<file path="config.mk">
export PLATFORM = asap7
export DESIGN_NAME = hazard_control_unit
export DESIGN_NICKNAME = d
export VERILOG_FILES = /design/src/rtl/pipeline_pkg.sv /design/src/rtl/muldiv_stall_counter.sv /design/src/rtl/hazard_control_unit.sv
export SDC_FILE = /design/constraint.sdc
export NUM_CORES = 1
export LEC_CHECK = 0
export BUFFER_PORTS_ARGS = -buffer_cell BUFx2_ASAP7_75t_R
export CAP_MARGIN = 15
export CORE_MARGIN = 1.5
export CORE_UTILIZATION = 45
export CORNER = WC
export CTS_CLUSTER_SIZE = 20
export DETAILED_ROUTE_END_ITERATION = 7
export GPL_ROUTABILITY_DRIVEN = 1
export HOLD_SLACK_MARGIN = 12.0
export PLACE_DENSITY = 0.76
export SLEW_MARGIN = 25
export SYNTH_ARGS = -nofsm -noshare
export SYNTH_HDL_FRONTEND = slang
export SYNTH_SLANG_ARGS = --single-unit
</file>
<file path="constraint.sdc">
# times in ps, capacitances in fF
create_clock -name clock -period 893 [get_ports clock]
set_input_delay 133.95 -clock clock [delete_from_list [all_inputs] [get_ports clock]]
set_output_delay 133.95 -clock clock [all_outputs]
set_load 2 [all_outputs]
</file>
<file path="src/rtl/pipeline_pkg.sv">
// Shared pipeline definitions: hazard FSM state encodings, register index width,
// control-output bundle and the load-use hazard predicate.
package pipeline_pkg;

  localparam int REG_IDX_W = 5;
  typedef logic [REG_IDX_W-1:0] reg_idx_t;
  localparam reg_idx_t REG_ZERO = 5'd0;

  typedef enum logic [1:0] {
    ST_RUN     = 2'd0,
    ST_MULDIV  = 2'd1,
    ST_MEMWAIT = 2'd2
  } hz_state_e;

  typedef struct packed {
    logic pc_write;
    logic if_id_stall;
    logic if_id_flush;
    logic id_ex_bubble;
    logic id_ex_hold;
  } hz_ctrl_t;

  localparam hz_ctrl_t CTRL_NONE   = '{pc_write: 1'b0, if_id_stall: 1'b0, if_id_flush: 1'b0,
                                       id_ex_bubble: 1'b0, id_ex_hold: 1'b0};
  localparam hz_ctrl_t CTRL_RUN    = '{pc_write: 1'b1, if_id_stall: 1'b0, if_id_flush: 1'b0,
                                       id_ex_bubble: 1'b0, id_ex_hold: 1'b0};
  localparam hz_ctrl_t CTRL_FREEZE = '{pc_write: 1'b0, if_id_stall: 1'b1, if_id_flush: 1'b0,
                                       id_ex_bubble: 1'b0, id_ex_hold: 1'b1};
  localparam hz_ctrl_t CTRL_FLUSH  = '{pc_write: 1'b1, if_id_stall: 1'b0, if_id_flush: 1'b1,
                                       id_ex_bubble: 1'b1, id_ex_hold: 1'b0};
  localparam hz_ctrl_t CTRL_LDUSE  = '{pc_write: 1'b0, if_id_stall: 1'b1, if_id_flush: 1'b0,
                                       id_ex_bubble: 1'b1, id_ex_hold: 1'b0};

  // A load into r0 never creates a dependency; rt only matters when the ID op reads it.
  function automatic logic load_use_hazard(input logic     ex_mem_read,
                                           input reg_idx_t ex_rt,
                                           input reg_idx_t rs_id,
                                           input reg_idx_t rt_id,
                                           input logic     uses_rt_id);
    return ex_mem_read && (ex_rt != REG_ZERO) &&
           ((ex_rt == rs_id) || (uses_rt_id && (ex_rt == rt_id)));
  endfunction

endpackage

</file>
<file path="src/rtl/muldiv_stall_counter.sv">
// Down-counter tracking the remaining EX occupancy of a mult/div; done marks the last busy cycle.
module muldiv_stall_counter #(
  parameter int WIDTH = 3
) (
  input  logic             clock,
  input  logic             reset,
  input  logic             load,
  input  logic [WIDTH-1:0] load_value,
  input  logic             decrement,
  output logic [WIDTH-1:0] count,
  output logic             done
);

  always_ff @(posedge clock or posedge reset) begin
    if (reset)                         count <= '0;
    else if (load)                     count <= load_value;
    else if (decrement && count != '0) count <= count - 1'b1;
  end

  assign done = (count == WIDTH'(1));

endmodule

</file>
<file path="src/rtl/hazard_control_unit.sv">
// Pipeline hazard controller: load-use stall, branch flush, mult/div and memory freezes.
// Optional macro HAZARD_STATS_EN adds saturating stall/flush statistics counters.
module hazard_control_unit
  import pipeline_pkg::*;
#(
  parameter int MULDIV_LATENCY = 4
) (
  input  logic                 clock,
  input  logic                 reset,
  input  logic [REG_IDX_W-1:0] rs_id,
  input  logic [REG_IDX_W-1:0] rt_id,
  input  logic                 uses_rt_id,
  input  logic                 ex_mem_read,
  input  logic [REG_IDX_W-1:0] ex_rt,
  input  logic                 branch_taken_ex,
  input  logic                 muldiv_start_ex,
  input  logic                 mem_stall,
  output logic                 pc_write,
  output logic                 if_id_stall,
  output logic                 if_id_flush,
  output logic                 id_ex_bubble,
  output logic                 id_ex_hold,
  output logic [1:0]           state
`ifdef HAZARD_STATS_EN
  ,
  output logic [31:0]          stall_cycles,
  output logic [31:0]          flush_count
`endif
);

  localparam int CNT_W = $clog2(MULDIV_LATENCY) + 1;

  hz_state_e        cur_state, next_state;
  hz_ctrl_t         ctrl;
  logic             cnt_load;
  logic             cnt_dec;
  logic             cnt_done;
  logic [CNT_W-1:0] cnt_value;
  logic             hazard;

  assign hazard = load_use_hazard(ex_mem_read, ex_rt, rs_id, rt_id, uses_rt_id);
  assign cnt_dec = (cur_state == ST_MULDIV);

  muldiv_stall_counter #(.WIDTH(CNT_W)) u_muldiv_cnt (
    .clock      (clock),
    .reset      (reset),
    .load       (cnt_load),
    .load_value (CNT_W'(MULDIV_LATENCY - 1)),
    .decrement  (cnt_dec),
    .count      (cnt_value),
    .done       (cnt_done)
  );

  // The first cycle after a memory wait is an ordinary RUN cycle, so events seen there
  // (branch, load-use, mult/div start) are acted on rather than dropped.
  always_comb begin
    ctrl       = CTRL_RUN;
    next_state = cur_state;
    cnt_load   = 1'b0;
    case (cur_state)
      ST_MULDIV: begin
        ctrl = CTRL_FREEZE;
        if (cnt_done) next_state = ST_RUN;
      end
      ST_RUN, ST_MEMWAIT: begin
        next_state = ST_RUN;
        if (mem_stall) begin
          ctrl       = CTRL_FREEZE;
          next_state = ST_MEMWAIT;
        end else if (branch_taken_ex) begin
          ctrl = CTRL_FLUSH;
        end else if (hazard) begin
          ctrl = CTRL_LDUSE;
        end else if (muldiv_start_ex) begin
          cnt_load   = 1'b1;
          next_state = ST_MULDIV;
        end
      end
      default: next_state = ST_RUN;
    endcase
    if (reset) ctrl = CTRL_NONE;
  end

  always_ff @(posedge clock or posedge reset) begin
    if (reset) cur_state <= ST_RUN;
    else       cur_state <= next_state;
  end

  assign pc_write     = ctrl.pc_write;
  assign if_id_stall  = ctrl.if_id_stall;
  assign if_id_flush  = ctrl.if_id_flush;
  assign id_ex_bubble = ctrl.id_ex_bubble;
  assign id_ex_hold   = ctrl.id_ex_hold;
  assign state        = cur_state;

`ifdef HAZARD_STATS_EN
  always_ff @(posedge clock or posedge reset) begin
    if (reset) begin
      stall_cycles <= '0;
      flush_count  <= '0;
    end else begin
      if (!ctrl.pc_write && stall_cycles != '1) stall_cycles <= stall_cycles + 1'b1;
      if (ctrl.if_id_flush && flush_count != '1) flush_count <= flush_count + 1'b1;
    end
  end
`endif

endmodule

</file>
======== Word-level counts from Yosys, hierarchy flattened ========
Cells that the tools add are included.
operators by class
  equality and inequality tests ........... 6
  reductions and logical operators ........ 10
  add/subtract/negate cells ............... 1
  muxes and demuxes ....................... 18
operators by type and width
  cell                   number
  $mux W5                4
  $eq A5 B5 Y1           2
  $pmux W5 S2            1
  $mux W1                8
  $mux W3                2
  $reduce_bool A5 Y1     1
  $logic_and A1 B1 Y1    4
  $mux W2                2
  $pmux W2 S2            1
  $eq A3 B1 Y1 const B   1
  $reduce_bool A3 Y1     1
  $sub A3 B1 Y3 const B  1
  $eq A2 B1 Y1 const B   1
  $eq A2 B2 Y1 const B   1
  $logic_not A2 Y1       1
  $ne A2 B2 Y1 const B   1
  $reduce_bool A2 Y1     1
  $reduce_or A2 Y1       1
  $logic_or A1 B1 Y1     1
storage, ports and cells
  bits of input ports ..................... 22
  register bits ........................... 5

======== Longest topological paths before layout ========
Gate-level depths: netlist of the first run.
  depth in word-level cells ............... 9
  mapped depth ............................ 5
  depth with buffers taken out ............ 4

======== Hierarchy ========
A second synthesis of the first run with hierarchy kept.
second synthesis, totals
  cell total of the unflattened synthesis .. 67
  area, all modules ....................... 8.223 µm²
by module, submodules not included
  module                sequential area each (µm²)  times used  cells an instance  area each (µm²)
  hazard_control_unit   0.758                       1           46                 5.570
  muldiv_stall_counter  1.137                       1           21                 2.654

======== Worst setup path after synthesis of the first run ========
No wires, ideal clock.
  path kind ............................... input port to output port
  start point ............................. input ex_rt[4]
  end point ............................... output pc_write
  buffers on the path ..................... 1
  data required time ...................... 759.0 ps
  cell stages on the path ................. 5
  path slack .............................. 414.4 ps
  arrival time ............................ 344.7 ps
  cell sequence ........................... OR5x1 NAND2x2 OR3x1 OA211x2 BUFx6f
between the ends
  longest elaborated chain between the ends .. 9
  elaborated cells between the ends (all ways) .. 12
  those cells by class .................... eq/ne (2); mux (5); reduce/logical (5)
ends and longest elaborated chain
  what                   RTL line                   text
  from (decl)            hazard_control_unit.sv:14  input logic [REG_IDX_W-1:0] ex_rt,
  $eq A5 B5 Y1           pipeline_pkg.sv:41         ((ex_rt == rs_id) || (uses_rt_id && (ex_rt == rt_id)));
  $logic_and A1 B1 Y1    pipeline_pkg.sv:41
  $logic_or A1 B1 Y1     pipeline_pkg.sv:41
  $logic_and A1 B1 Y1 *  pipeline_pkg.sv:40         return ex_mem_read && (ex_rt != REG_ZERO) &&
  $mux W5 *              hazard_control_unit.sv:72  end else if (hazard) begin
  $mux W5 *              hazard_control_unit.sv:70  end else if (branch_taken_ex) begin
  $mux W5 *              hazard_control_unit.sv:67  if (mem_stall) begin
  $pmux W5 S2 *          hazard_control_unit.sv:60  case (cur_state)
  $mux W5 *              hazard_control_unit.sv:81  if (reset) ctrl = CTRL_NONE;
  to (decl)              hazard_control_unit.sv:18  output logic pc_write,
Mark *: on every way between the ends. The rest lies on a longest branch, timed or not.

======== Worst setup path after layout of the first run ========
Same ends and word-level chain as after synthesis.

==> metrics.md, run 1 <==
| Metric | Value |
|---|---|
| Vias in the first global route | `738` |
| RSZ-0062 raised after global routing | `false` |
| Final setup viols | `0` |
| Fin crit share | `58.6%` |
| Sequential share of power | `30.3%` |
| Setup TNS | `0 ps` |
| Detailed placer's ending HPWL | `179 um` |
| First-pass GRT wire length | `314 um` |
| Cell Int Power | `0.0000198 W` |
| DIE WIDTH | `7.39 um` |
| Grt peak-use layer | `M2` |
| Via count | `746` |
| Status | `finished clean` |
| Core area | `17.7 um^2` |
| # Post-CTS Setup Buffers | `0` |
| Post-CTS resize count | `0` |
| WL M3 | `86 um` |
| Top cell type by total area after synthesis | `DFFASRHQNx1` |
| M2 GRT Util | `8.72%` |
| Routed len/inst | `around 1.6 um` |
| DRT antenna net count | `0` |
| M4 wire len | `around 36 um` |
| Congestion Overflow GR | `0` |
| Share of the synthesized area in the top cell type | `21.8%` |
| Final core utilization | `between 60% and 70%` |
| GP Congestion | `0.511` |
| Pwr/cell area | `2760 mW/mm^2` |
| CP endpoint kind | `output pin` |
| GR Util M4 | `about 5.1%` |
| Clock power frac | `16.9%` |
| Mapped Area | `8.69 um^2` |
| CTS Buf Count | `3` |
| Drt pass-1 iters | `3` |
| Sw Share | `39.0%` |
| Critical path class | `primary input to output pin` |
| DRT Wirelength | `201 um` |
| F_max | `1.91 GHz` |
| Final Hold Vio Count | `0` |
| Fillers | `109` |
| Register area share after synthesis | `21.8%` |
| Clk_skew | `2.49 ps` |
| Syn Inst Count | `65` |
| Residual DRC | `0` |
| Die ar. | `54.7 um^2` |
| Gr usage total | `4.80%` |
| Max Slew Vio Count | `0` |
| Cell variety after synth | `27` |
| Vias per inst | `5.78` |
| YS warnings | `1` |
| Clk sinks | `5` |
| Sw power | `0.0000127 W` |
| P&R area growth vs syn | `36.2%` |
| Layout Cells excl Fill | `129` |
| Maximum VDD drop | `0.00127 V` |
| Main area contributors after synthesis | `DFFASRHQNx1, XNOR2x2, AO21x1` |
| Hold Crit Class | `primary input to asynchronous set/reset pin` |
| Die Ht | `7.39 um` |
| Reg clk slew, reported paths | `18 ps` |
| Std cell rows | `15` |
| Clock latency at the later pin of the worst-skew pair | `about 52 ps` |
| Root buffer cell | `BUFx2` |
| Placed insts | `125` |
| Slew HR | `58.3%` |
| Starting Density | `about half` |
| CP Data Arrival Time | `a little under 400 ps` |
| Layout cell share with drive strength beyond 1 | `56.6%` |
| Slew @ Worst Pin | `between 100 and 150 ps` |
| Clk buf depth | `2` |
| Hold_buf cts | `0` |
| CP Max Fanout | `6` |
| I/O pin total | `29` |
| CTS tree | `built` |
| Register bit total from synthesis | `5` |
| Critical Path RT | `around 760 ps` |
| Most frequent cells in the layout | `BUFx2, XNOR2x2, INVx1, AO21x1` |
| H-tree Lvls | `1` |
| Syn_area_per_cell | `0.134 um^2` |
| Commonest non-fill, non-tap cell in the layout | `BUFx2` |
| GR Util M3 | `8.11%` |
| Pleak | `115 nW` |
| I/O Buffers | `28` |
| Max-Cap Viols | `0` |
| Diodes inserted | `0` |
| Type of origin of the critical path | `primary input` |
| M2 Wirelength | `66 um` |
| Pin count of the biggest net entering global routing | `11` |
| Combinational share of power | `52.8%` |
| Initial DRC Count | `18` |
| Total Nets Final | `approximately 120` |
| Min Clock Period, post-route | `523 ps` |
-- worst max-delay path, stage by stage --
cell     delay, ps
BUFx2           30
OR5x1           89
NAND2x2         37
OR3x1           31
OA211x2         36
BUFx2           32
-- logic make-up (layout without fill, tap and decap cells) --
| group | count (synthesis) | after routing | share of synthesized area [%] |
|---|---|---|---|
| xor gates and xnor gates | 10 | 10 | 18.5 |
| DFF | 5 | 5 | 21.8 |
| other | 1 | 5 | 0.503 |
| buffers and inverters | 10 | 40 | 7.05 |
| AOI/OAI and AO/OA | 17 | 17 | 24.8 |
| and+or+nand+nor | 22 | 22 | 27.3 |
-- through the flow --
stage,hold WS [ps],setup slack [ps],area [um^2],power (W)
5_1_grt,98.2,362,11.8,0.0000338
3_5_place_dp,121,369,11.5,0.0000272
6_report,99.1,370,11.8,0.0000327
2_1_floorplan,112,414,8.86,0.0000234
4_1_cts,99.0,369,11.8,0.0000326
3_3_place_gp,120,372,11.5,0.0000267
-- worst paths after layout --
check | startpoint | to | slack, ps | depth (start not counted)
setup / recovery | ex_rt[4] | pc_write | 370 | 6
hold / removal | reset | u_muldiv_cnt.count[1]$_DFFE_PP0P_ | 99 | 2
setup reg to reg | state[0]$_DFFE_PP0P_ | u_muldiv_cnt.count[1]$_DFFE_PP0P_ | 549 | 4
hold reg to reg | u_muldiv_cnt.count[2]$_DFFE_PP0P_ | u_muldiv_cnt.count[2]$_DFFE_PP0P_ | 119 | 2
max in group asynchronous | reset | u_muldiv_cnt.count[1]$_DFFE_PP0P_ | 775 | 2
min in group clock | mem_stall | state[1]$_DFFE_PP0P_ | 112 | 2
-- power by group through the flow --
stage                     clock network (W)  logic [W]  registers [W]
after floorplan                           0  0.0000148     0.00000864
after global placement                    0  0.0000168     0.00000990
after detailed placement                  0  0.0000172     0.00000994
after CTS                        0.00000552  0.0000173     0.00000986
after global routing             0.00000573  0.0000180      0.0000101
final                            0.00000551  0.0000173     0.00000990
-- sequential cells by signal (all words and copies together), names as in the netlist --
signal	flops
state	2
u_muldiv_cnt.count	3
-- per-layer routing --
layer	part of all wire, %	vias to the layer above
M1	-	298
M2	33	375
M3	43	62
M4	18	11
M5	6.0	0
M6	0	0
M7	0	-
-- area by class of cell --
| cell class | instances | area, um^2 | area share [%] |
|---|---|---|---|
| tie | 5 | 0.219 | 1.85 |
| inverter | 8 | 0.379 | 3.20 |
| multi-input combinational | 49 | 6.14 | 51.8 |
| tap | 30 | 0.875 | 7.39 |
| timing repair buffer | 28 | 2.04 | 17.2 |
| sequential | 5 | 1.90 | 16.0 |
| clock buffer | 4 | 0.292 | 2.46 |
-- cells in the mapped netlist --
cell and instances:
OR3x1 4, OR3x2 1, AND4x1 4, AND5x1 2
NAND2x1 1, XNOR2x2 10, NAND2x2 1, AOI221x1 1
INVx1 6, OR5x1 1, OA21x2 2, OAI21x1 1
TIEHIx1 1, AND2x2 2, OA211x2 2, DFFASRHQNx1 5
BUFx3 1, INVx2 2, AO21x1 6, AO211x2 2
AOI211x1 1, AND5x2 1, AND3x1 1, BUFx6f 1
AND4x2 1, NOR2x1 3, AOI21x1 2
(Power assumes the default switching activity.)
==> inputs of run 2 (changes only) <==
--- a/config.mk
+++ b/config.mk
@@ -8,7 +8,7 @@
 export BUFFER_PORTS_ARGS = -buffer_cell BUFx2_ASAP7_75t_R
 export CAP_MARGIN = 15
 export CORE_MARGIN = 1.5
-export CORE_UTILIZATION = 45
+export CORE_UTILIZATION = 43
 export CORNER = WC
 export CTS_CLUSTER_SIZE = 20
 export DETAILED_ROUTE_END_ITERATION = 7
==> constraint.sdc (replaced) <==
# times in ps, capacitances in fF
create_clock -name clock -period 475 [get_ports clock]
set_input_delay 71.25 -clock clock [delete_from_list [all_inputs] [get_ports clock]]
set_output_delay 71.25 -clock clock [all_outputs]
set_load 2 [all_outputs]
==> run 2 against run 1 <==
Net effect: register-to-register slack lost 430 ps; critical path type is now register to output pin; highest routed layer unchanged; clock power grew 91%; largest power group unchanged; flip-flop and latch count is the same; final cell count grew 2.3%.
==> metrics.md, run 2 (same netlist as run 1, synthesis figures left out) <==
| Metric | Value |
|---|---|
| Congestion Overflow GR | `0 (unchanged)` |
| Diodes inserted | `0 (unchanged)` |
| Clk_skew | `2.30 ps (-0.188 ps)` |
| Hold Crit Class | `primary input to asynchronous set/reset pin` |
| Critical Path Max Stage Delay | `109 ps (+20 ps)` |
| Std cell rows | `16 (+1)` |
| Setup slack after layout | `66.6 ps (-304 ps)` |
| RSZ-0062 raised after global routing | `false` |
| Fillers | `120 (+10%)` |
| CP endpoint kind | `output pin` |
| H-tree Lvls | `1 (unchanged)` |
| DRT Wirelength | `196 um (-2.5%)` |
| Area of the multi-input gates | `6.14 um^2 (unchanged)` |
| Pleak | `116 nW (+0.89%)` |
| Total Nets Final | `123 (+0.82%)` |
| Die ar. | `56.2 um^2 (+2.8%)` |
| Clk sinks | `5 (unchanged)` |
| Critical-path cell list | `NOR2x1 -> AO21x1 -> OA211x2 -> BUFx2` |
| R2R cell count | `5 (+1)` |
| Gr usage total | `4.53% (-0.27 points)` |
| Clock latency at the later pin of the worst-skew pair | `52 ps (about the same)` |
| Sw power | `0.0000238 W (+87%)` |
| Grt peak-use layer | `M3` |
| Clk buf depth | `2 (unchanged)` |
| Place WS | `74.0 ps (-295 ps)` |
| DRT antenna net count | `0 (unchanged)` |
| FF-to-FF Start | `state[0]$_DFFE_PP0P_` |
| Post-CTS resize count | `0 (unchanged)` |
| Combinational share of power | `54.5% (+1.7 points)` |
| M2 GRT Util | `7.86% (-0.86 points)` |
| Register name with the most flops | `u_muldiv_cnt.count` |
| Most frequent cells in the layout | `BUFx2, XNOR2x2, INVx1, AO21x1` |
| Critical path class | `register to output pin` |
| Pin count of the biggest net entering global routing | `9 (-2)` |
| Layout Cells excl Fill | `132 (+2.3%)` |
| Placed cell area | `11.7 um^2 (+1.1%)` |
| Critical Path RT | `404 ps (-355 ps)` |
| CP Data Arrival Time | `337 ps (-52 ps)` |
| Routed len/inst | `1.48 um (-4.7%)` |
| F_max | `roughly 2.4 GHz` |
| Slew @ Worst Pin | `80.4 ps (-53.1 ps)` |
| Fin crit share | `approximately 86%` |
| Core area | `19.4 um^2 (+9.3%)` |
| Starting Density | `44.9% (-4.2 points)` |
| Reg-to-Reg End | `u_muldiv_cnt.count[1]$_DFFE_PP0P_` |
| Slew HR | `74.9% (+17 points)` |
| Worst path slowest cell | `DFFASRHQNx1` |
| Sw Share | `38.6% (-0.34 points)` |
| Setup TNS | `0 ps (unchanged)` |
| Type of origin of the critical path | `register` |
| Final setup viols | `0 (unchanged)` |
| Hold_buf cts | `0 (unchanged)` |
| Vias in the first global route | `757 (+2.6%)` |
| CTS Buf Count | `3 (unchanged)` |
| Residual DRC | `0 (unchanged)` |
| GP Congestion | `0.502 (-1.7%)` |
| DIE WIDTH | `7.50 um (+1.4%)` |
| Max Slew Vio Count | `0 (unchanged)` |
| Placed insts | `128 (+2.4%)` |
| GR Util M3 | `8.82% (+0.71 points)` |
| Reg-to-reg slack, setup | `119 ps (-430 ps)` |
| I/O pin total | `29 (unchanged)` |
| Register area | `1.90 um^2 (unchanged)` |
| Status | `finished clean` |
| Die Ht | `7.50 um (+1.4%)` |
| Root buffer cell | `BUFx2` |
| Vias per inst | `5.59 (-3.3%)` |
| Layout cell share with drive strength beyond 1 | `57.0% (+0.43 points)` |
| P&R area growth vs syn | `37.7%` |
| Initial DRC Count | `19 (+1)` |
| GR Util M4 | `2.90% (-2.2 points)` |
| Sequential share of power | `28.4% (-1.9 points)` |
| Maximum VDD drop | `0.00248 V (+95%)` |
| Layout Cell Area excl Fill | `12.0 um^2 (+1.1%)` |
| CP Max Fanout | `5 (-1)` |
| Commonest non-fill, non-tap cell in the layout | `BUFx2` |
| Max-Cap Viols | `0 (unchanged)` |
| I/O Buffers | `28 (unchanged)` |
| Clock power frac | `17.1% (+0.2 points)` |
| Min Clock Period, post-route | `408 ps` |
| # Post-CTS Setup Buffers | `0 (unchanged)` |
| Detailed placer's ending HPWL | `177 um (-1.1%)` |
| Drt pass-1 iters | `2 (-1)` |
| Reg clk slew, reported paths | `18 ps (about the same)` |
| CTS tree | `built` |
| Final Hold Vio Count | `0 (unchanged)` |
| Largest register FFs | `3 (unchanged)` |
| Via count | `738 (-1.1%)` |
| Pwr/cell area | `5150 mW/mm^2 (+87%)` |
| Cell Int Power | `0.0000377 W (+90%)` |
| First-pass GRT wire length | `330 um (+5.1%)` |
-- run 2: changes by cell type in the layout (fill, tap and decap cells not counted), sizes merged --
cell / before / now
BUF: 32 / 33
-- run 2: per-layer routing --
layer	up-vias	wire, um
M7	-	0
M6	0	0
M5	0	15
M4	16	19
M3	49	94
M2	373	66
M1	300	-
-- run 2: worst max-delay path by stage --
stage / endpoint / slack, ps / depth (start not counted) / start
global placement: pc_write / 79 / 6 / ex_rt[1]
global route: pc_write / 56 / 4 / state[0]$_DFFE_PP0P_
detailed placement: pc_write / 74 / 6 / ex_rt[4]
finish: pc_write / 67 / 4 / state[0]$_DFFE_PP0P_
floorplan: pc_write / 122 / 5 / ex_rt[4]
CTS: pc_write / 68 / 4 / state[1]$_DFFE_PP0P_
-- run 2: area by class of cell --
| cell class | instances | share of cell area, % |
|---|---|---|
| clock buffer | 4 | 2.44 |
| inverter | 8 | 3.17 |
| multi-input combinational | 49 | 51.3 |
| sequential | 5 | 15.8 |
| tap | 32 | 7.80 |
| tie | 5 | 1.83 |
| timing repair buffer | 29 | 17.7 |
-- run 2: power groups by stage --
stage	sequential, W	clock (W)	combinational (W)
after global placement	0.0000175	0	0.0000333
after floorplan	0.0000162	0	0.0000278
after global routing	0.0000179	0.0000112	0.0000353
after CTS	0.0000174	0.0000106	0.0000337
final	0.0000175	0.0000105	0.0000336
after detailed placement	0.0000176	0	0.0000336
-- run 2: critical path, delay by kind of cell, from the launching register on --
kind            cells  cell delay, ps
flops               1             109
compound gates      2              99
simple gates        1              40
buf+inv             1              35
-- run 2: per-stage QoR --
stage,total power (W),hold WS [ps],utilization (%)
after floorplan,0.0000440,54.2,-
after global placement,0.0000508,90.7,60.3
after detailed placement,0.0000512,91.0,60.3
after CTS,0.0000617,35.1,61.8
after global routing,0.0000644,34.5,61.8
final,0.0000617,35.8,61.8
